The PDK used here is IHP SG13G2 with a modified .lib file: the timing, capacitance and power values were changed, while the .lef, .gds and wire RC files are unchanged. All results below are for the modified .lib, and differ from what the original PDK gives.

==> config.mk <==
export PLATFORM = ihp-sg13g2
export DESIGN_NAME = button_debouncer
export DESIGN_NICKNAME = d
export VERILOG_FILES = /design/src/rtl/calc_pkg.sv /design/src/rtl/button_sync.sv /design/src/rtl/button_debouncer.sv
export SDC_FILE = /design/constraint.sdc
export NUM_CORES = 1
export LEC_CHECK = 0
export BUFFER_PORTS_ARGS = -buffer_cell sg13g2_buf_2
export CELL_PAD_IN_SITES_DETAIL_PLACEMENT = 1
export CELL_PAD_IN_SITES_GLOBAL_PLACEMENT = 1
export CORE_MARGIN = 25
export CORE_UTILIZATION = 45
export CTS_CLUSTER_SIZE = 8
export DETAILED_ROUTE_END_ITERATION = 8
export LIB_FILES = /design/modified/sg13g2_stdcell_typ_1p20V_25C.lib
export PLACE_DENSITY = 0.88
export SETUP_SLACK_MARGIN = 0.15
export SYNTH_ARGS = -nofsm -noshare
export SYNTH_HDL_FRONTEND = slang
export SYNTH_SLANG_ARGS = --single-unit
==> constraint.sdc <==
create_clock -name clk_i -period 4.4 [get_ports clk_i]
set_input_delay 0.66 -clock clk_i [delete_from_list [all_inputs] [get_ports clk_i]]
set_output_delay 0.66 -clock clk_i [all_outputs]
set_load 0.03 [all_outputs]
==> src/rtl/calc_pkg.sv <==
// Shared types for the calculator keypad front end: raw button vector, encoded key, debounce states.
package calc_pkg;

    typedef struct packed {
        logic       off;
        logic       on;
        logic       clr;
        logic       eq;
        logic       div;
        logic       mul;
        logic       sub;
        logic       add;
        logic [9:0] num;
    } buttons_t;

    typedef enum logic [4:0] {
        B_NONE,
        B_NUM_0, B_NUM_1, B_NUM_2, B_NUM_3, B_NUM_4,
        B_NUM_5, B_NUM_6, B_NUM_7, B_NUM_8, B_NUM_9,
        B_OP_ADD, B_OP_SUB, B_OP_MUL, B_OP_DIV, B_OP_EQ,
        B_CLR, B_ON, B_OFF
    } active_button_t;

    typedef enum logic [1:0] {S_IDLE, S_DEBOUNCE, S_HELD, S_RELEASE} btn_state_e;

    // OFF wins over ON, ON wins over everything else; any other chord is no key at all.
    function automatic active_button_t buttons2active(buttons_t b);
        logic [15:0]    others;
        active_button_t r;
        others = {b.clr, b.eq, b.div, b.mul, b.sub, b.add, b.num};
        r = B_NONE;
        if (b.off) begin
            r = B_OFF;
        end else if (b.on) begin
            r = B_ON;
        end else if ($countones(others) == 1) begin
            for (int i = 0; i < 10; i++)
                if (b.num[i]) r = active_button_t'(5'(i + 1));
            if (b.add) r = B_OP_ADD;
            if (b.sub) r = B_OP_SUB;
            if (b.mul) r = B_OP_MUL;
            if (b.div) r = B_OP_DIV;
            if (b.eq)  r = B_OP_EQ;
            if (b.clr) r = B_CLR;
        end
        return r;
    endfunction

    function automatic logic is_digit(active_button_t b);
        return (b >= B_NUM_0) && (b <= B_NUM_9);
    endfunction

endpackage

==> src/rtl/button_sync.sv <==
// Two-flop synchronizer for a bus of independent asynchronous levels.
module button_sync #(
    parameter int Width = 1
) (
    input  logic             clk,
    input  logic             rst,
    input  logic [Width-1:0] din,
    output logic [Width-1:0] dout
);

    logic [Width-1:0] meta;

    always_ff @(posedge clk) begin
        if (rst) begin
            meta <= '0;
            dout <= '0;
        end else begin
            meta <= din;
            dout <= meta;
        end
    end

endmodule

==> src/rtl/button_debouncer.sv <==
// Keypad debouncer: sync, encode, debounce FSM and a one-entry press event buffer.
// Define CALC_BUTTON_REPEAT_EN to add auto-repeat of held digit keys.
module button_debouncer
    import calc_pkg::*;
#(
    parameter int DebounceCycles = 1000
`ifdef CALC_BUTTON_REPEAT_EN
    ,
    parameter int RepeatDelayCycles  = 500000,
    parameter int RepeatPeriodCycles = 100000
`endif
) (
    input  logic           clk_i,
    input  logic           rst_i,
    input  buttons_t       buttons_i,
    output logic           press_valid_o,
    output active_button_t press_button_o,
    input  logic           press_ready_i,
    output logic           held_o,
    output logic           overrun_o
);

    localparam int CW = $clog2(DebounceCycles + 1);
    localparam logic [CW-1:0] CntMax = CW'(DebounceCycles);

    logic [$bits(buttons_t)-1:0] sync_q;
    active_button_t sample;
    btn_state_e     state, state_n;
    active_button_t cand, cand_n;
    logic [CW-1:0]  cnt, cnt_n;
    logic           emit;
    logic           rpt_hit;

    button_sync #(.Width($bits(buttons_t))) u_sync (
        .clk  (clk_i),
        .rst  (rst_i),
        .din  (buttons_i),
        .dout (sync_q)
    );

    assign sample = buttons2active(buttons_t'(sync_q));

`ifdef CALC_BUTTON_REPEAT_EN
    localparam int RptMax = (RepeatDelayCycles > RepeatPeriodCycles) ? RepeatDelayCycles
                                                                     : RepeatPeriodCycles;
    localparam int RW = $clog2(RptMax + 1);
    logic [RW-1:0] rpt;
    logic          rpt_first;

    // First repeat waits the long delay, later ones the period; both end on limit-1 so the
    // event lands in the buffer exactly on the limit edge.
    assign rpt_hit = (state == S_HELD) && is_digit(cand) && (sample == cand) &&
                     (rpt == (rpt_first ? RW'(RepeatDelayCycles - 1) : RW'(RepeatPeriodCycles - 1)));

    always_ff @(posedge clk_i) begin
        if (rst_i || state != S_HELD || !is_digit(cand)) begin
            rpt       <= '0;
            rpt_first <= 1'b1;
        end else if (rpt_hit) begin
            rpt       <= '0;
            rpt_first <= 1'b0;
        end else begin
            rpt <= rpt + RW'(1);
        end
    end
`else
    assign rpt_hit = 1'b0;
`endif

    always_ff @(posedge clk_i) begin
        if (rst_i) begin
            state <= S_IDLE;
            cand  <= B_NONE;
            cnt   <= '0;
        end else begin
            state <= state_n;
            cand  <= cand_n;
            cnt   <= cnt_n;
        end
    end

    always_comb begin
        state_n = state;
        cand_n  = cand;
        cnt_n   = cnt;
        emit    = 1'b0;
        case (state)
            S_IDLE: begin
                if (sample != B_NONE) begin
                    state_n = S_DEBOUNCE;
                    cand_n  = sample;
                    cnt_n   = CW'(1);
                end
            end
            S_DEBOUNCE: begin
                if (sample == cand) begin
                    if (cnt == CntMax) begin
                        state_n = S_HELD;
                        emit    = 1'b1;
                    end else begin
                        cnt_n = cnt + CW'(1);
                    end
                end else if (sample == B_NONE) begin
                    state_n = S_IDLE;
                    cnt_n   = '0;
                end else begin
                    cand_n = sample;
                    cnt_n  = CW'(1);
                end
            end
            S_HELD: begin
                // Any change, including a chord containing cand, counts as letting go.
                if (sample != cand) begin
                    state_n = S_RELEASE;
                    cnt_n   = CW'(1);
                end else if (rpt_hit) begin
                    emit = 1'b1;
                end
            end
            S_RELEASE: begin
                if (sample == cand) begin
                    state_n = S_HELD;
                end else if (cnt == CntMax) begin
                    state_n = S_IDLE;
                    cnt_n   = '0;
                end else begin
                    cnt_n = cnt + CW'(1);
                end
            end
            default: state_n = S_IDLE;
        endcase
    end

    always_ff @(posedge clk_i) begin
        if (rst_i) begin
            press_valid_o  <= 1'b0;
            press_button_o <= B_NONE;
            overrun_o      <= 1'b0;
        end else if (emit) begin
            if (!press_valid_o || press_ready_i) begin
                press_valid_o  <= 1'b1;
                press_button_o <= cand;
            end else begin
                overrun_o <= 1'b1;
            end
        end else if (press_valid_o && press_ready_i) begin
            press_valid_o  <= 1'b0;
            press_button_o <= B_NONE;
        end
    end

    assign held_o = (state == S_HELD) || (state == S_RELEASE);

endmodule

==> ihp-sg13g2_excerpts/config.mk <==
# Excerpt of ihp-sg13g2/config.mk
# The design's config.mk overrides what is set with ?=.
export DONT_USE_CELLS += \
sg13g2_lgcp_1 \
sg13g2_sighold \
sg13g2_slgcp_1 \
sg13g2_dfrbp_2
export IO_PLACER_V ?= Metal2
export IO_PLACER_H ?= Metal3
export CORE_MARGIN ?= 17.5
export PLACE_DENSITY ?= 0.65
export MIN_ROUTING_LAYER    ?= Metal2
export MAX_ROUTING_LAYER    ?= Metal5
==> ihp-sg13g2_excerpts/tech.lef <==
# Excerpt of ihp-sg13g2/lef/sg13g2_tech.lef
LAYER Metal2
  TYPE ROUTING ;
  DIRECTION VERTICAL ;
  PITCH 0.48 ;
  WIDTH 0.20 ;
END Metal2
LAYER Metal3
  TYPE ROUTING ;
  DIRECTION HORIZONTAL ;
  PITCH 0.42 ;
  WIDTH 0.20 ;
END Metal3
LAYER Metal4
  TYPE ROUTING ;
  DIRECTION VERTICAL ;
  PITCH 0.48 ;
  WIDTH 0.20 ;
END Metal4
LAYER Metal5
  TYPE ROUTING ;
  DIRECTION HORIZONTAL ;
  PITCH 0.42 ;
  WIDTH 0.20 ;
END Metal5
# Excerpt of ihp-sg13g2/lef/sg13g2_stdcell.lef
SITE CoreSite
  CLASS CORE ;
  SIZE 0.48 BY 3.78 ;
END CoreSite
==> ihp-sg13g2_excerpts/setRC.tcl <==
# Excerpt of ihp-sg13g2/setRC.tcl
# kohm/um and pF/um, for estimates until the routed wires are extracted.
set_layer_rc -layer Metal2 -resistance 2.53519E-03 -capacitance 1.69121E-04
set_layer_rc -layer Metal3 -resistance 1.54329E-03 -capacitance 1.82832E-04
set_layer_rc -layer Metal4 -resistance 6.31424E-04 -capacitance 1.66454E-04
set_layer_rc -layer Metal5 -resistance 6.84051E-04 -capacitance 8.57431E-05
set_wire_rc -signal -resistance 2.07259E-03 -capacitance 1.73072E-04
set_wire_rc -clock -resistance 2.48603E-03 -capacitance 1.44812E-04
==> ihp-sg13g2_excerpts/modified/cells.lib <==
/* modified .lib (not the original values) */
/* Excerpt of the modified library that the flow read. It holds, for a selection of cell families,
   the type with the most total area after synthesis of run 1. It also covers part of the worst
   setup path after synthesis of run 1. Some of that path's arcs have their delay table, with only
   the index points near the path's slews and loads. Of an arc's conditions, only those that set its
   delay on the path are kept. The other tables are samples, cut to their first index points. Other
   cells, attributes and tables are omitted. */
/* /design/modified/sg13g2_stdcell_typ_1p20V_25C.lib (modified) */
library (sg13g2_stdcell_typ_1p20V_25C) {
  delay_model : table_lookup;
  capacitive_load_unit (1,pf);
  leakage_power_unit : "1pW";
  time_unit : "1ns";
  voltage_unit : "1V";
  nom_voltage : 1.2;
  power_lut_template (POWER_7x7ds1) {
    variable_1 : input_transition_time;
    variable_2 : total_output_net_capacitance;
  }
  lu_table_template (TIMING_DELAY_7x7ds1) {
    variable_1 : input_net_transition;
    variable_2 : total_output_net_capacitance;
  }
  power_lut_template (passive_POWER_7x1ds1) {
    variable_1 : input_transition_time;
  }
  cell (sg13g2_a21oi_1) {
    area : 9.072;
    cell_leakage_power : 101.885;
    pin (Y) {
      direction : "output";
      function : "!((A1*A2)+B1)";
    }
    pin (A1) {
      direction : "input";
      capacitance : 0.00204947;
      rise_capacitance : 0.00203043;
      fall_capacitance : 0.00206851;
    }
    pin (A2) {
      direction : "input";
      capacitance : 0.00207365;
      rise_capacitance : 0.00210516;
      fall_capacitance : 0.00204215;
    }
    pin (B1) {
      direction : "input";
      capacitance : 0.00195724;
      rise_capacitance : 0.00200518;
      fall_capacitance : 0.0019093;
    }
  }
  cell (sg13g2_a221oi_1) {
    area : 14.5152;
    pin (Y) {
      direction : "output";
      function : "!((A1*A2)+(B1*B2)+C1)";
      timing () {
        related_pin : "B2";
        timing_sense : negative_unate;
        timing_type : combinational;
        when : "(A1 * !A2 * B1 * !C1)";
        cell_rise (TIMING_DELAY_7x7ds1) {
          index_1 ("0.0186, 0.0966, 0.174");
          index_2 ("0.001, 0.0234");
          values ( \
            "0.14061, 0.402039", \
            "0.17851, 0.442243", \
            "0.206311, 0.477287" \
          );
        }
      }
    }
    pin (A1) {
      direction : "input";
      capacitance : 0.00201725;
      rise_capacitance : 0.00200005;
      fall_capacitance : 0.00203446;
    }
    pin (A2) {
      direction : "input";
      capacitance : 0.00204168;
      rise_capacitance : 0.00207452;
      fall_capacitance : 0.00200885;
    }
    pin (B1) {
      direction : "input";
      capacitance : 0.00198868;
      rise_capacitance : 0.00198302;
      fall_capacitance : 0.00199434;
    }
    pin (B2) {
      direction : "input";
      capacitance : 0.002054;
      rise_capacitance : 0.00209797;
      fall_capacitance : 0.00201004;
    }
    pin (C1) {
      direction : "input";
      capacitance : 0.00194201;
      rise_capacitance : 0.00199469;
      fall_capacitance : 0.00188933;
    }
  }
  cell (sg13g2_and2_1) {
    area : 9.072;
    cell_leakage_power : 110.088;
    pin (X) {
      direction : "output";
      function : "(A*B)";
      timing () {
        related_pin : "B";
        timing_sense : positive_unate;
        timing_type : combinational;
        cell_rise (TIMING_DELAY_7x7ds1) {
          index_1 ("0.0186, 0.0966");
          index_2 ("0.001, 0.0234, 0.039");
          values ( \
            "0.124721, 0.245884, 0.322603", \
            "0.179136, 0.301689, 0.378506" \
          );
        }
      }
    }
    pin (A) {
      direction : "input";
      capacitance : 0.00259341;
      rise_capacitance : 0.00259526;
      fall_capacitance : 0.00259155;
    }
    pin (B) {
      direction : "input";
      capacitance : 0.00258684;
      rise_capacitance : 0.00264129;
      fall_capacitance : 0.00253239;
    }
  }
  cell (sg13g2_buf_1) {
    area : 7.2576;
    cell_leakage_power : 59.5712;
    pin (X) {
      direction : "output";
      function : "A";
    }
    pin (A) {
      direction : "input";
      capacitance : 0.00199178;
      rise_capacitance : 0.0020176;
      fall_capacitance : 0.00196596;
    }
  }
  cell (sg13g2_buf_2) {
    area : 9.072;
    pin (X) {
      direction : "output";
      function : "A";
      timing () {
        related_pin : "A";
        timing_sense : positive_unate;
        timing_type : combinational;
        cell_fall (TIMING_DELAY_7x7ds1) {
          index_1 ("0.0186, 0.0966");
          index_2 ("0.001, 0.0468");
          values ( \
            "0.0769201, 0.154436", \
            "0.122634, 0.201788" \
          );
        }
      }
    }
    pin (A) {
      direction : "input";
      capacitance : 0.00230495;
      rise_capacitance : 0.00234344;
      fall_capacitance : 0.00226646;
    }
  }
  cell (sg13g2_dfrbpq_1) {
    area : 48.9888;
    cell_leakage_power : 326.73;
    pin (Q) {
      direction : "output";
      function : "IQ";
      timing () {
        related_pin : "CLK";
        timing_sense : non_unate;
        timing_type : rising_edge;
        cell_rise (TIMING_DELAY_7x7ds1) {
          index_1 ("0.0186, 0.0966, 0.174");
          index_2 ("0.001, 0.0234, 0.039");
          values ( \
            "0.276672, 0.392154, 0.468823", \
            "0.343173, 0.459673, 0.536547", \
            "0.388607, 0.504892, 0.581748" \
          );
        }
      }
    }
    pin (CLK) {
      direction : "input";
      capacitance : 0.00202187;
      rise_capacitance : 0.00216763;
      fall_capacitance : 0.00185181;
      internal_power () {
        rise_power (passive_POWER_7x1ds1) {
          index_1 ("0.0186, 0.0966, 0.174");
          values ( \
            "0.00938978, 0.00906142, 0.00908386" \
          );
        }
      }
    }
    pin (D) {
      direction : "input";
      capacitance : 0.00103632;
      rise_capacitance : 0.00102896;
      fall_capacitance : 0.0010437;
    }
    pin (RESET_B) {
      direction : "input";
      capacitance : 0.00371326;
      rise_capacitance : 0.00372051;
      fall_capacitance : 0.00370722;
    }
    ff (IQ,IQN) {
      clear : "RESET_B'";
      clocked_on : "CLK";
      next_state : "D";
    }
  }
  cell (sg13g2_inv_1) {
    area : 5.4432;
    cell_leakage_power : 30.2415;
    pin (Y) {
      direction : "output";
      function : "!(A)";
      timing () {
        related_pin : "A";
        timing_sense : negative_unate;
        timing_type : combinational;
        cell_rise (TIMING_DELAY_7x7ds1) {
          index_1 ("0.0186, 0.0966");
          index_2 ("0.001, 0.0234, 0.039");
          values ( \
            "0.0312583, 0.129043, 0.194768", \
            "0.0605468, 0.193616, 0.26196" \
          );
        }
      }
    }
    pin (A) {
      direction : "input";
      capacitance : 0.00275275;
      rise_capacitance : 0.00280243;
      fall_capacitance : 0.00270308;
    }
  }
  cell (sg13g2_mux2_1) {
    area : 18.144;
    cell_leakage_power : 135.486;
    pin (X) {
      direction : "output";
      function : "(!S*A0)+(S*A1)";
      timing () {
        related_pin : "S";
        timing_sense : negative_unate;
        timing_type : combinational;
        when : "(A0 * !A1)";
        cell_fall (TIMING_DELAY_7x7ds1) {
          index_1 ("0.0966, 0.174, 0.3294, 0.6408");
          index_2 ("0.001, 0.0234");
          values ( \
            "0.22187, 0.307016", \
            "0.249313, 0.334307", \
            "0.288679, 0.373794", \
            "0.346258, 0.431404" \
          );
        }
      }
    }
    pin (A0) {
      direction : "input";
      capacitance : 0.00278055;
      rise_capacitance : 0.00282301;
      fall_capacitance : 0.00273808;
    }
    pin (A1) {
      direction : "input";
      capacitance : 0.00288461;
      rise_capacitance : 0.0029269;
      fall_capacitance : 0.00284232;
    }
    pin (S) {
      direction : "input";
      capacitance : 0.00505031;
      rise_capacitance : 0.00509659;
      fall_capacitance : 0.00500403;
    }
  }
  cell (sg13g2_nand3_1) {
    area : 9.072;
    cell_leakage_power : 54.9264;
    pin (Y) {
      direction : "output";
      function : "!(A*B*C)";
      internal_power () {
        related_pin : "C";
        rise_power (POWER_7x7ds1) {
          index_1 ("0.0186, 0.0966");
          index_2 ("0.001, 0.0234");
          values ( \
            "0.00179284, 0.00180193", \
            "0.001631, 0.0017206" \
          );
        }
      }
    }
    pin (A) {
      direction : "input";
      capacitance : 0.00230382;
      rise_capacitance : 0.00233259;
      fall_capacitance : 0.00227504;
    }
    pin (B) {
      direction : "input";
      capacitance : 0.00240759;
      rise_capacitance : 0.00249193;
      fall_capacitance : 0.00232326;
    }
    pin (C) {
      direction : "input";
      capacitance : 0.00238334;
      rise_capacitance : 0.0024802;
      fall_capacitance : 0.00228647;
    }
  }
  cell (sg13g2_nand4_1) {
    area : 10.8864;
    pin (Y) {
      direction : "output";
      function : "!(A*B*C*D)";
      timing () {
        related_pin : "C";
        timing_sense : negative_unate;
        timing_type : combinational;
        cell_fall (TIMING_DELAY_7x7ds1) {
          index_1 ("0.0186, 0.0966, 0.174");
          index_2 ("0.001, 0.0234, 0.039");
          values ( \
            "0.103739, 0.336819, 0.497304", \
            "0.13734, 0.376104, 0.537134", \
            "0.16082, 0.410253, 0.572192" \
          );
        }
      }
    }
    pin (A) {
      direction : "input";
      capacitance : 0.00229682;
      rise_capacitance : 0.00232198;
      fall_capacitance : 0.00227166;
    }
    pin (B) {
      direction : "input";
      capacitance : 0.00240827;
      rise_capacitance : 0.00248558;
      fall_capacitance : 0.00233095;
    }
    pin (C) {
      direction : "input";
      capacitance : 0.00242326;
      rise_capacitance : 0.00251074;
      fall_capacitance : 0.00233578;
    }
    pin (D) {
      direction : "input";
      capacitance : 0.00239947;
      rise_capacitance : 0.00249702;
      fall_capacitance : 0.00230194;
    }
  }
  cell (sg13g2_nor2b_1) {
    area : 9.072;
    cell_leakage_power : 84.6677;
    pin (Y) {
      direction : "output";
      function : "!(A+!B_N)";
      timing () {
        related_pin : "A";
        timing_sense : negative_unate;
        timing_type : combinational;
        cell_rise (TIMING_DELAY_7x7ds1) {
          index_1 ("0.0186, 0.0966, 0.174");
          index_2 ("0.001, 0.0234");
          values ( \
            "0.0445057, 0.211791", \
            "0.0734002, 0.256234", \
            "0.0889765, 0.298371" \
          );
        }
      }
      internal_power () {
        related_pin : "B_N";
        rise_power (POWER_7x7ds1) {
          index_1 ("0.0186, 0.0966");
          index_2 ("0.001, 0.0234, 0.039");
          values ( \
            "0.00331804, 0.00344523, 0.00343615", \
            "0.00324227, 0.00340508, 0.00347632" \
          );
        }
      }
    }
    pin (A) {
      direction : "input";
      capacitance : 0.0019295;
      rise_capacitance : 0.00197827;
      fall_capacitance : 0.00188072;
    }
    pin (B_N) {
      direction : "input";
      capacitance : 0.00149551;
      rise_capacitance : 0.00151545;
      fall_capacitance : 0.00147559;
    }
  }
  cell (sg13g2_o21ai_1) {
    area : 9.072;
    cell_leakage_power : 78.5168;
    pin (Y) {
      direction : "output";
      function : "!((A1+A2)*B1)";
      timing () {
        related_pin : "A1";
        timing_sense : negative_unate;
        timing_type : combinational;
        cell_rise (TIMING_DELAY_7x7ds1) {
          index_1 ("0.0966, 0.174");
          index_2 ("0.001, 0.0234");
          values ( \
            "0.142069, 0.381488", \
            "0.169687, 0.42281" \
          );
        }
      }
    }
    pin (A1) {
      direction : "input";
      capacitance : 0.00252866;
      rise_capacitance : 0.00259813;
      fall_capacitance : 0.00245919;
    }
    pin (A2) {
      direction : "input";
      capacitance : 0.00250545;
      rise_capacitance : 0.00264566;
      fall_capacitance : 0.00236525;
    }
    pin (B1) {
      direction : "input";
      capacitance : 0.00240722;
      rise_capacitance : 0.00247472;
      fall_capacitance : 0.00233973;
    }
  }
  cell (sg13g2_or2_1) {
    area : 9.072;
    cell_leakage_power : 114.895;
    pin (X) {
      direction : "output";
      function : "(A+B)";
      timing () {
        related_pin : "A";
        timing_sense : positive_unate;
        timing_type : combinational;
        cell_rise (TIMING_DELAY_7x7ds1) {
          index_1 ("0.0186, 0.0966, 0.174");
          index_2 ("0.001, 0.0234, 0.039");
          values ( \
            "0.059185, 0.128458, 0.174063", \
            "0.0982069, 0.168029, 0.21369", \
            "0.123372, 0.194107, 0.239724" \
          );
        }
      }
    }
    pin (A) {
      direction : "input";
      capacitance : 0.00187625;
      rise_capacitance : 0.00186907;
      fall_capacitance : 0.00188342;
    }
    pin (B) {
      direction : "input";
      capacitance : 0.00174581;
      rise_capacitance : 0.00178521;
      fall_capacitance : 0.00170641;
    }
  }
  cell (sg13g2_tiehi) {
    area : 7.2576;
    cell_leakage_power : 58.0661;
    pin (L_HI) {
      direction : "output";
      function : "1";
    }
  }
  cell (sg13g2_xnor2_1) {
    area : 14.5152;
    cell_leakage_power : 97.3835;
    pin (Y) {
      direction : "output";
      function : "!(A^B)";
      timing () {
        related_pin : "B";
        timing_sense : positive_unate;
        timing_type : combinational;
        when : "A";
        cell_rise (TIMING_DELAY_7x7ds1) {
          index_1 ("0.0966, 0.174, 0.3294");
          index_2 ("0.001, 0.0234");
          values ( \
            "0.118391, 0.199021", \
            "0.143581, 0.225267", \
            "0.179163, 0.263795" \
          );
        }
      }
    }
    pin (A) {
      direction : "input";
      capacitance : 0.00539692;
      rise_capacitance : 0.00542878;
      fall_capacitance : 0.00536506;
    }
    pin (B) {
      direction : "input";
      capacitance : 0.00488478;
      rise_capacitance : 0.00490523;
      fall_capacitance : 0.00486433;
    }
  }
}
(results with the modified .lib)
# Cells and area after synthesis of run 1, for the excerpt's cell types
# synth_cells_by_type
cell_type,count,area_um2
dfrbpq_1,60,2939.3
nor2b_1,40,362.9
nand3_1,32,290.3
a21oi_1,30,272.2
o21ai_1,30,272.2
mux2_1,14,254.0
xnor2_1,16,232.2
buf_1,29,210.5
a221oi_1,13,188.7
and2_1,19,172.4
inv_1,24,130.6
or2_1,11,99.8
nand4_1,8,87.1
buf_2,5,45.4
tiehi,1,7.3
other types (16),124,1251.7
all cells,456,6816.5

# Slew, load and delay along the worst setup path after synthesis of run 1
# OpenSTA, ideal clock, no wires.
# synth_launch
path_kind,reg2reg
launch_clock_arrival_ns,0.0000
# synth_arcs
cell_type,pins,edge_in_out,in_slew_ns,fanout,load_cap_pF,arc_delay_ns
dfrbpq_1,CLK to Q,rise to rise,0.0000,1,0.0023,0.2677
buf_2,A to X,rise to rise,0.0395,7,0.0183,0.1167
xnor2_1,A to Y,rise to rise,0.0620,3,0.0151,0.1822
mux2_1,S to X,rise to fall,0.1844,1,0.0020,0.2556
buf_1,A to X,fall to fall,0.0423,8,0.0171,0.1292
nand3_1,C to Y,fall to rise,0.0776,1,0.0025,0.0778
nand4_1,C to Y,rise to fall,0.0568,3,0.0064,0.1773
o21ai_1,A1 to Y,fall to rise,0.1462,2,0.0044,0.1972
nand2_1,A to Y,rise to fall,0.1352,3,0.0092,0.1368
xnor2_1,A to Y,fall to rise,0.1075,2,0.0102,0.1664
mux2_1,S to X,rise to fall,0.1500,5,0.0126,0.2847
a21o_1,A2 to X,fall to fall,0.0822,3,0.0065,0.1859
a221oi_1,B2 to Y,fall to rise,0.0498,1,0.0021,0.1684
a221oi_1,A2 to Y,rise to fall,0.1275,1,0.0023,0.1362
buf_2,A to X,fall to fall,0.0955,9,0.0205,0.1556
buf_4,A to X,fall to fall,0.0577,10,0.0276,0.1257
a221oi_1,B2 to Y,fall to rise,0.0465,1,0.0049,0.1999
xnor2_1,B to Y,rise to rise,0.1723,1,0.0026,0.1490
and2_1,B to X,rise to rise,0.0924,1,0.0010,0.1763
# synth_capture
arrival_ns,3.2887
t_required_ns,4.1838
setup_slack_ns,0.8951

(results with the modified .lib)
==> results of run 1 <==
-- metrics by stage --
| step | utilization, % | hold WS (ps) | total power [mW] |
|---|---|---|---|
| final | 54.6 | 432 | 1.40 |
| after global placement | 49.9 | 413 | 0.914 |
| after CTS | 53.1 | 431 | 1.34 |
| after global routing | 54.6 | 413 | 1.47 |
| after detailed placement | 49.9 | 415 | 0.932 |
| after floorplan | - | 409 | 0.871 |
-- kinds of logic (layout without fill, tap and decap cells) --
logic type | after synthesis | count (layout)
DFF | 60 | 60
other | 1 | 60
buffers and inverters | 62 | 131
and+or+nand+nor | 205 | 205
xor gates and xnor gates | 23 | 23
muxes | 14 | 14
AOI/OAI and AO/OA | 91 | 91
-- worst reg2reg max path: cells and delay by family, from the launching register on --
kind | cells | stage delay (ps)
AO/OA/AOI/OAI | 4 | 810
XOR/XNOR | 5 | 1070
buffers and inverters | 5 | 710
flip-flops | 1 | 370
multiplexers | 1 | 320
AND/OR/NAND/NOR | 4 | 640
-- worst paths after layout --
kind | startpoint | to | slack (ps) | depth (start not counted)
worst max-delay path | u_sync.dout[7]$_SDFF_PP0_ | cnt[5]$_SDFFE_PP0P_ | 260 | 19
worst min-delay path | u_sync.meta[8]$_SDFF_PP0_ | u_sync.dout[8]$_SDFF_PP0_ | 430 | 1
worst max register to register | u_sync.dout[7]$_SDFF_PP0_ | cnt[5]$_SDFFE_PP0P_ | 260 | 19
worst min register to register | u_sync.meta[8]$_SDFF_PP0_ | u_sync.dout[8]$_SDFF_PP0_ | 430 | 1
-- power breakdown --
group | internal, mW | switching [mW] | total [mW]
clock | 0.256 | 0.141 | 0.398
combinational | 0.148 | 0.171 | 0.320
sequential | 0.659 | 0.0191 | 0.678
total | 1.06 | 0.332 | 1.40
-- timing repair --
action / CTS / global route
setup endpoints to repair: 10 / 24
resized for setup: 3 / 20
setup buffers: 6 / 22
pin swaps: 5 / 16
-- sequential cells by signal (all words and copies together) (netlist names) --
register and count:
cnt 10, u_sync.meta 18, overrun_o 1, cand 5
state 2, press_button_o 5, press_valid_o 1, u_sync.dout 18
-- placed cells by master, fill, tap and decap left out, drive strengths merged, types with 10 or more instances in the layout --
cell and count:
buf 107, tiehi 60, dfrbpq 60, nor2b 40, nand3 32, a21oi 32, o21ai 30, nand2 28
inv 24, nor2 24, and2 19, xnor2 16, mux2 14, a221oi 13, or2 11, nand2b 11
a21o 11, nor3 10
-- layout make-up --
class	instances	area, sq um	share of cell area, %
multi-input cells	333	3420	42.3
inverters	24	131	1.62
repair buffers	86	726	8.97
tie cells	60	435	5.38
flip-flops and latches	60	2950	36.5
clock buffers	21	421	5.20
-- metal layers --
metal	track usage, %	wire length, um
Metal5	0	0
Metal4	0	704
Metal3	8.47	5450
Metal2	17.4	8830
==> metrics.cfg, run 1 <==
[status]
outcome=finished with violations
violations=max-fanout violations

[placed_design]
placed_area_sq_mm=0.00738
dpl_worst_slack_ps=-50.5
place_congestion=0.483
place_hpwl_um=10100
io_buffer_count=28
placed_cells=535

[clock_network]
cts_tree=done
cts_buffers=17
cts_max_path_buffers=2
root_buffer=buf_4
clk_latency_ps=410
cts_hold_buf=0
clock_sinks=60
htree_levels=4
clkTransAtPathRegs_ps=40

[critical_path]
critPathMaxStageDelay_ps=370
cp.required_ps=4580
start_kind=flop
cp_slowest_cell=dfrbpq_2
crit_chain=xnor2_1, xnor2_1, xnor2_1, buf_2, and2_1, buf_1, nand3_1, nand4_1, xnor2_1, mux2_2, a21o_1, a221oi_1, a221oi_1, buf_2, buf_8, buf_1, a221oi_1, xor2_1, and2_1
end_kind=flop
crit_family=XOR/XNOR gates
cpMostUsedCell=xnor2_1
cp_data_arrival_time_ps=4320
cp_max_fo=7
path_class=flop to flop
path_buf_inv=5

[logic_synthesis]
yosysTopAreaCellShare_pct=43.1
synth_seq_cells=60
syn-cell-area_sq_mm=0.00682
ys_top_cells_by_area=dfrbpq_1, nor2b_1, nand3_1
synth_commonest_cells=dfrbpq_1, nor2b_1, nand3_1
ys_types=31
synth_comb_area_leader=simple AND/OR/NAND/NOR gates
synth_compound_area_share_pct=14.0
synthMuxAreaShare_pct=3.73
synth.most_common_cell=dfrbpq_1
synth.avg_cell_area_sq_um=14.9
yosysSeqAreaShare_pct=43.1
synth-xor-area-share_pct=4.90
synth-simple-area-share_pct=27.3
synthCells=456
synth_top_cell_by_area=dfrbpq_1
ys_warn_count=1
synth_ff_type=dfrbpq_1

[timing]
period_minus_slack_ps=4140
drv_fanout=1
fin_skew_ps=7.34
slew_viol_final=0
setup_tns_ps=0
hold_viol=0
worstMarginPinSlew_ps=419
slew_headroom_pct=83.3
fin_ws_ps=261
finalSetupViolCount=0
rsz0062_at_grt=true
clock.fmax_mhz=242
period_share_pct=94.1

[power_and_ir_drop]
p_leak_nw=353
pwr_density_cell_mw_per_mm2=173
ir_drop_mv=1.72

[layout]
final_area_sq_mm=0.00809
fin_nets=603
fin_cells=584
area.growth.synth_to_final_pct=18.7
fillers=1061
antenna_cells=0
drive_gt1_share_pct=11.8

[floorplan]
dieHeight_um=173
start_util_pct=46.0
rows=32
dieArea_sq_mm=0.0300
die_w_um=173
core-area_sq_mm=0.0148
taps=0
ioPinCount=29

[route]
final_antenna_net_count=0
wl_um=15000
vias=3553
drcViolationCount=0
first_iter_violations=265
vias_per_cell=6.08
dr.pass1.iters=4
wl_per_cell_um=25.7

[grt]
grt_use_total_pct=6.21
grt_max_degree=17
first_global_vias=3476
overflow=0
grt_first_pass_wirelength_um=22200
antenna_found_initial=0

[min_path]
hold_path.class=flop to flop

[flow_run]
maxCapViolCount=0

Note: power is estimated with default switching activity, not from simulation.
==> run 2, diff against run 1 <==
==> constraint.sdc (replaced) <==
create_clock -name clk_i -period 5.04 [get_ports clk_i]
set_input_delay 0.756 -clock clk_i [delete_from_list [all_inputs] [get_ports clk_i]]
set_output_delay 0.756 -clock clk_i [all_outputs]
set_load 0.03 [all_outputs]
(results with the modified .lib)
==> run 2 against run 1 <==
Against the previous run: the run still ends with max-fanout violations unresolved; global-route usage decreased by 0.22 points; utilization decreased by 1.9 points; count of clock-buffer cells in the layout stayed put; register-to-register slack better by 450 ps; fmax decreased by 4.3%; routed wire length is 14% lower; first-iteration DRC count fell by 27%; clock power decreased by 14%; critical path type unchanged; largest cell class unchanged.
==> metrics.cfg, run 2 (synthesis gave the netlist of run 1 again) <==
[status]
outcome=finished with violations  ; unchanged
violations=max-fanout violations  ; unchanged

[grt]
first_global_vias=3340  ; was 3476
grt_max_degree=17  ; unchanged
antenna_found_initial=0  ; unchanged
grt_use_total_pct=6.00  ; was 6.21%
grt_first_pass_wirelength_um=21200  ; was 22200 um
overflow=0  ; unchanged

[layout]
fin_cells=556  ; was 584
post-route-util_pct=52.7  ; was 54.6%
antenna_cells=0  ; unchanged
fin_nets=575  ; was 603
mostFrequentLayoutCells=dfrbpq_1, tiehi, nor2b_1  ; was tiehi, dfrbpq_1, buf_1
drive_gt1_share_pct=8.63  ; was 11.8%
reg_top3=u_sync.dout: 18 flops, u_sync.meta: 18 flops, cnt: 10 flops  ; unchanged
area.growth.synth_to_final_pct=14.5  ; was 18.7%

[power_and_ir_drop]
switching_share_pct=22.6  ; was 23.8%
p_clk_share_pct=29.9  ; was 28.5%
p_total_mw=1.15  ; was 1.40 mW
netSwitchingPower_mw=0.261  ; was 0.332 mW
comb_power_share_pct=18.9  ; was 22.9%
ir_drop_mv=1.15  ; was 1.72 mV
pwr_density_cell_mw_per_mm2=148  ; was 173 mW/mm^2
p_int_mw=0.891  ; was 1.06 mW
p_seq_share_pct=51.2  ; was 48.6%
p_leak_nw=381  ; was 353 nW

[critical_path]
cp_max_fo=8  ; was 7
cpMostUsedCell=a221oi_1  ; was xnor2_1
crit_family=compound AO/OA/AOI/OAI gates  ; was XOR/XNOR gates
critPathMaxStageDelay_ps=430  ; was 370 ps
cp_slowest_cell=dfrbpq_1  ; was dfrbpq_2
cp_data_arrival_time_ps=4500  ; was 4320 ps
end_kind=flop  ; unchanged
reg2reg_from=u_sync.dout[7]$_SDFF_PP0_  ; unchanged
start_kind=flop  ; unchanged
cp.required_ps=5210  ; was 4580 ps
path_class=flop to flop  ; unchanged
path_buf_inv=2  ; was 5
critPathLaunch=u_sync.dout[7]$_SDFF_PP0_  ; unchanged
crit_chain=xnor2_1, mux2_1, nand3_1, nand4_1, o21ai_1, nand2_1, xnor2_1, mux2_1, a21o_1, a221oi_1, a221oi_1, buf_1, buf_1, a221oi_1, xor2_1, and2_1  ; was xnor2_1, xnor2_1, xnor2_1, buf_2, and2_1, buf_1, nand3_1, nand4_1, xnor2_1, mux2_2, a21o_1, a221oi_1, a221oi_1, buf_2, buf_8, buf_1, a221oi_1, xor2_1, and2_1

[floorplan]
start_util_pct=46.0  ; unchanged
taps=0  ; unchanged
rows=32  ; unchanged
dieHeight_um=173  ; unchanged
dieArea_sq_mm=0.0300  ; unchanged
die_w_um=173  ; unchanged
core-area_sq_mm=0.0148  ; unchanged
ioPinCount=29  ; unchanged

[timing]
clock.fmax_mhz=231  ; was 242 MHz
worstMarginPinSlew_ps=441  ; was 419 ps
fin_ws_ps=716  ; was 261 ps
rsz0062_at_grt=false  ; was true
slew_viol_final=0  ; unchanged
finalSetupViolCount=0  ; unchanged
hold_viol=0  ; unchanged
period_minus_slack_ps=4320  ; was 4140 ps
period_share_pct=85.8  ; was 94.1%
setup_tns_ps=0  ; unchanged
drv_fanout=1  ; unchanged
slew_headroom_pct=82.4  ; was 83.3%
fin_skew_ps=5.76  ; was 7.34 ps

[placed_design]
placed_cells=532  ; was 535
dpl_worst_slack_ps=598  ; was -50.5 ps
io_buffer_count=28  ; unchanged
place_hpwl_um=9430  ; was 10100 um
place_congestion=0.473  ; was 0.483

[route]
wl_per_cell_um=23.2  ; was 25.7 um
dr_wl_metal3_um=4840  ; was 5450 um
drcViolationCount=0  ; unchanged
first_iter_violations=193  ; was 265
drt-metal2-wl_um=7470  ; was 8830 um
top_layer=Metal4  ; unchanged
wl_um=12900  ; was 15000 um
vias=3257  ; was 3553
wl_metal4_um=576  ; was 704 um
final_antenna_net_count=0  ; unchanged
dr.pass1.iters=4  ; unchanged
vias_per_cell=5.86  ; was 6.08

[clock_network]
clk_latency_ps=410  ; about the same
cts_tree=done  ; unchanged
cts_hold_buf=0  ; unchanged
clock_sinks=60  ; unchanged
htree_levels=4  ; unchanged
cts_max_path_buffers=2  ; unchanged
cts_buffers=17  ; unchanged
clkTransAtPathRegs_ps=40  ; about the same
root_buffer=buf_4  ; unchanged

[min_path]
holdCritStartpoint=u_sync.meta[17]$_SDFF_PP0_  ; was u_sync.meta[8]$_SDFF_PP0_
hold_path.class=flop to flop  ; unchanged

[flow_run]
maxCapViolCount=0  ; unchanged

-- run 2: per-stage QoR --
step                hold WS (ps)  instance area [sq um]
floorplan                    409                   7240
global placement             411                   7360
detailed placement           414                   7360
CTS                          432                   7780
global route                 445                   7810
finish                       430                   7810
-- run 2: final cells by class --
cell class,instances,area (sq um)
Clock buffer,21,421
Fill cell,1047,7000
Inverter,24,131
Multi-Input combinational cell,333,3410
Sequential cell,60,2940
Tie cell,60,435
Timing Repair Buffer,58,474
-- run 2: metal layers --
| metal | global-route usage (%) | up-vias |
|---|---|---|
| Metal4 | 0.277 | 0 |
| Metal3 | 7.98 | 89 |
| Metal5 | 0 | - |
| Metal1 | - | 1742 |
| Metal2 | 16.8 | 1426 |
-- run 2: power by group through the flow --
stage	Clock, mW	Combinational [mW]	Sequential [mW]
5_1_grt	0.377	0.244	0.593
6_report	0.344	0.218	0.590
3_5_place_dp	0	0.211	0.596
3_3_place_gp	0	0.201	0.595
4_1_cts	0.353	0.215	0.590
2_1_floorplan	0	0.173	0.587
-- run 2: path summary, 6_finish.rpt --
check	endpoint	slack, ps	cells after the start
setup reg to reg	cnt[6]$_SDFFE_PP0P_	720	16
hold / removal	u_sync.dout[17]$_SDFF_PP0_	430	1
setup / recovery	cnt[6]$_SDFFE_PP0P_	720	16
hold reg to reg	u_sync.dout[17]$_SDFF_PP0_	430	1
-- run 2: timing repair --
| action | CTS | global route |
|---|---|---|
| setup buffers | 0 | 3 |
| gates resized for setup | 0 | 0 |
| setup endpoints to repair | 0 | 2 |
==> run 3, diff against run 2 <==
--- a/config.mk
+++ b/config.mk
@@ -5,7 +5,7 @@
 export SDC_FILE = /design/constraint.sdc
 export NUM_CORES = 1
 export LEC_CHECK = 0
-export BUFFER_PORTS_ARGS = -buffer_cell sg13g2_buf_2
+export BUFFER_PORTS_ARGS = -buffer_cell sg13g2_buf_1
 export CELL_PAD_IN_SITES_DETAIL_PLACEMENT = 1
 export CELL_PAD_IN_SITES_GLOBAL_PLACEMENT = 1
 export CORE_MARGIN = 25
(results with the modified .lib)
==> run 3 against run 2 <==
Against the previous run: the run still ends with max-fanout violations unresolved; clock power shrank 1%; non-clock buffer count down 1; global-route usage decreased by 0.077 points; cell area fell by 0.74%; critical endpoint is now cnt[8]$_SDFFE_PP0P_.
==> metrics.cfg, run 3 (synthesis gave the netlist of run 1 again) <==
[critical_path]
cpMostUsedCell=xnor2_1  ; was a221oi_1
start_kind=flop  ; unchanged
crit_chain=xnor2_1, xnor2_1, xnor2_1, buf_1, xnor2_1, buf_1, o21ai_1, a22oi_1, a221oi_1, a21o_1, a21o_1, a221oi_1, a221oi_1, buf_1, o21ai_1, a21oi_2, and2_1  ; was xnor2_1, mux2_1, nand3_1, nand4_1, o21ai_1, nand2_1, xnor2_1, mux2_1, a21o_1, a221oi_1, a221oi_1, buf_1, buf_1, a221oi_1, xor2_1, and2_1
path_class=flop to flop  ; unchanged
reg2reg_depth=17  ; was 16
crit_cells=17  ; was 16
cp_data_arrival_time_ps=4650  ; was 4500 ps
timing.rr.end=cnt[8]$_SDFFE_PP0P_  ; was cnt[6]$_SDFFE_PP0P_
cp_max_fo=8  ; unchanged
cp_slowest_cell=dfrbpq_1  ; unchanged
end_kind=flop  ; unchanged
critPathMaxStageDelay_ps=440  ; was 430 ps
crit_family=compound AO/OA/AOI/OAI gates  ; unchanged
cp.required_ps=5230  ; was 5210 ps
reg2reg_from=u_sync.dout[7]$_SDFF_PP0_  ; unchanged
r2r_slack_ps=580  ; was 720 ps
path_buf_inv=3  ; was 2

[timing]
setup_tns_ps=0  ; unchanged
period_minus_slack_ps=4460  ; was 4320 ps
period_share_pct=88.5  ; was 85.8%
rsz0062_at_grt=false  ; unchanged
clock.fmax_mhz=224  ; was 231 MHz
fin_ws_ps=579  ; was 716 ps
worstMarginPinSlew_ps=433  ; was 441 ps
hold_viol=0  ; unchanged
fin_skew_ps=8.78  ; was 5.76 ps
drv_fanout=1  ; unchanged
finalSetupViolCount=0  ; unchanged
slew_viol_final=0  ; unchanged
slew_headroom_pct=82.7  ; was 82.4%

[route]
final_antenna_net_count=0  ; unchanged
wl_um=12600  ; was 12900 um
wl_metal4_um=389  ; was 576 um
dr_wl_metal3_um=4730  ; was 4840 um
dr.pass1.iters=4  ; unchanged
vias=3297  ; was 3257
drt-metal2-wl_um=7490  ; was 7470 um
drcViolationCount=0  ; unchanged
first_iter_violations=192  ; was 193
vias_per_cell=5.94  ; was 5.86
wl_per_cell_um=22.7  ; was 23.2 um

[placed_design]
placed_area_sq_mm=0.00730  ; was 0.00736 sq mm
place_hpwl_um=9680  ; was 9430 um
io_buffer_count=28  ; unchanged
place_congestion=0.479  ; was 0.473
dpl_worst_slack_ps=666  ; was 598 ps
placed_cells=531  ; was 532

[layout]
reg_top3=u_sync.dout: 18 flops, u_sync.meta: 18 flops, cnt: 10 flops  ; unchanged
drive_gt1_share_pct=3.60  ; was 8.63%
fin_cells=555  ; was 556
fin_nets=574  ; was 575
area.growth.synth_to_final_pct=13.7  ; was 14.5%
final_area_sq_mm=0.00775  ; was 0.00781 sq mm
mostFrequentLayoutCells=dfrbpq_1, tiehi, buf_1  ; was dfrbpq_1, tiehi, nor2b_1
antenna_cells=0  ; unchanged

[clock_network]
clock_sinks=60  ; unchanged
clk_latency_ps=410  ; about the same
cts_resized=0  ; unchanged
clkTransAtPathRegs_ps=40  ; about the same
cts_max_path_buffers=2  ; unchanged
cts_tree=done  ; unchanged
postCtsSetupBuffers=0  ; unchanged
cts_hold_buf=0  ; unchanged
cts_buffers=17  ; unchanged
htree_levels=4  ; unchanged
root_buffer=buf_4  ; unchanged

[grt]
grt_use_total_pct=5.92  ; was 6.00%
overflow=0  ; unchanged
use_metal2_pct=16.7  ; was 16.8%
first_global_vias=3451  ; was 3340
grt_max_degree=17  ; unchanged
antenna_found_initial=0  ; unchanged
use_metal4_pct=0.117  ; was 0.277%
metal3_usage_pct=7.90  ; was 7.98%
grt_first_pass_wirelength_um=21300  ; was 21200 um
grt-busiest-layer=Metal2  ; unchanged

[status]
violations=max-fanout violations  ; unchanged
outcome=finished with violations  ; unchanged

[min_path]
hold_path.class=flop to flop  ; unchanged
holdCritStartpoint=u_sync.meta[8]$_SDFF_PP0_  ; was u_sync.meta[17]$_SDFF_PP0_
hold_path_end=u_sync.dout[8]$_SDFF_PP0_  ; was u_sync.dout[17]$_SDFF_PP0_
whs_path_depth=1  ; unchanged

[floorplan]
ioPinCount=29  ; unchanged
die_w_um=173  ; unchanged
dieArea_sq_mm=0.0300  ; unchanged
taps=0  ; unchanged
rows=32  ; unchanged
start_util_pct=46.0  ; unchanged
core-area_sq_mm=0.0148  ; unchanged
dieHeight_um=173  ; unchanged

[power_and_ir_drop]
pwr_density_cell_mw_per_mm2=148  ; about the same
p_leak_nw=379  ; was 381 nW
ir_drop_mv=2.56  ; was 1.15 mV

[flow_run]
maxCapViolCount=0  ; unchanged

## run 3: changes by cell type in the layout (fill, tap and decap cells not counted), sizes merged
cell and change:
buf -1
## run 3: layer usage
layer,up-vias,part of all wire (%)
Metal3,67,38
Metal5,-,0
Metal1,1744,-
Metal4,0,3.1
Metal2,1486,59
## run 3: how the worst max path moves through the flow
stage,start,endpoint
finish,u_sync.dout[7]$_SDFF_PP0_,cnt[8]$_SDFFE_PP0P_
global route,u_sync.dout[7]$_SDFF_PP0_,cnt[3]$_SDFFE_PP0P_
CTS,u_sync.dout[7]$_SDFF_PP0_,press_button_o[2]$_SDFFE_PP0P_
detailed placement,u_sync.dout[5]$_SDFF_PP0_,press_button_o[2]$_SDFFE_PP0P_
global placement,u_sync.dout[5]$_SDFF_PP0_,press_button_o[3]$_SDFFE_PP0P_
floorplan,u_sync.dout[7]$_SDFF_PP0_,cnt[3]$_SDFFE_PP0P_
## run 3: final cells by class
cell class | instances | area [sq um]
Fill cell | 1078 | 7060
Multi-Input combinational cell | 333 | 3410
Sequential cell | 60 | 2940
Tie cell | 60 | 435
Clock buffer | 21 | 421
Timing Repair Buffer | 57 | 415
Inverter | 24 | 131
## run 3: stage by stage
stage                     hold WS (ps)  util, %  power, mW
after global placement             412     49.3      0.793
after floorplan                    409        -      0.760
after global routing               455     52.3       1.21
final                              436     52.3       1.14
after detailed placement           418     49.3      0.803
after CTS                          438     52.2       1.15
## run 3: power breakdown
part	internal [mW]	switching [mW]	total, mW
registers	0.575	0.0158	0.590
logic	0.0903	0.124	0.215
clock network	0.224	0.115	0.339
total	0.889	0.255	1.14
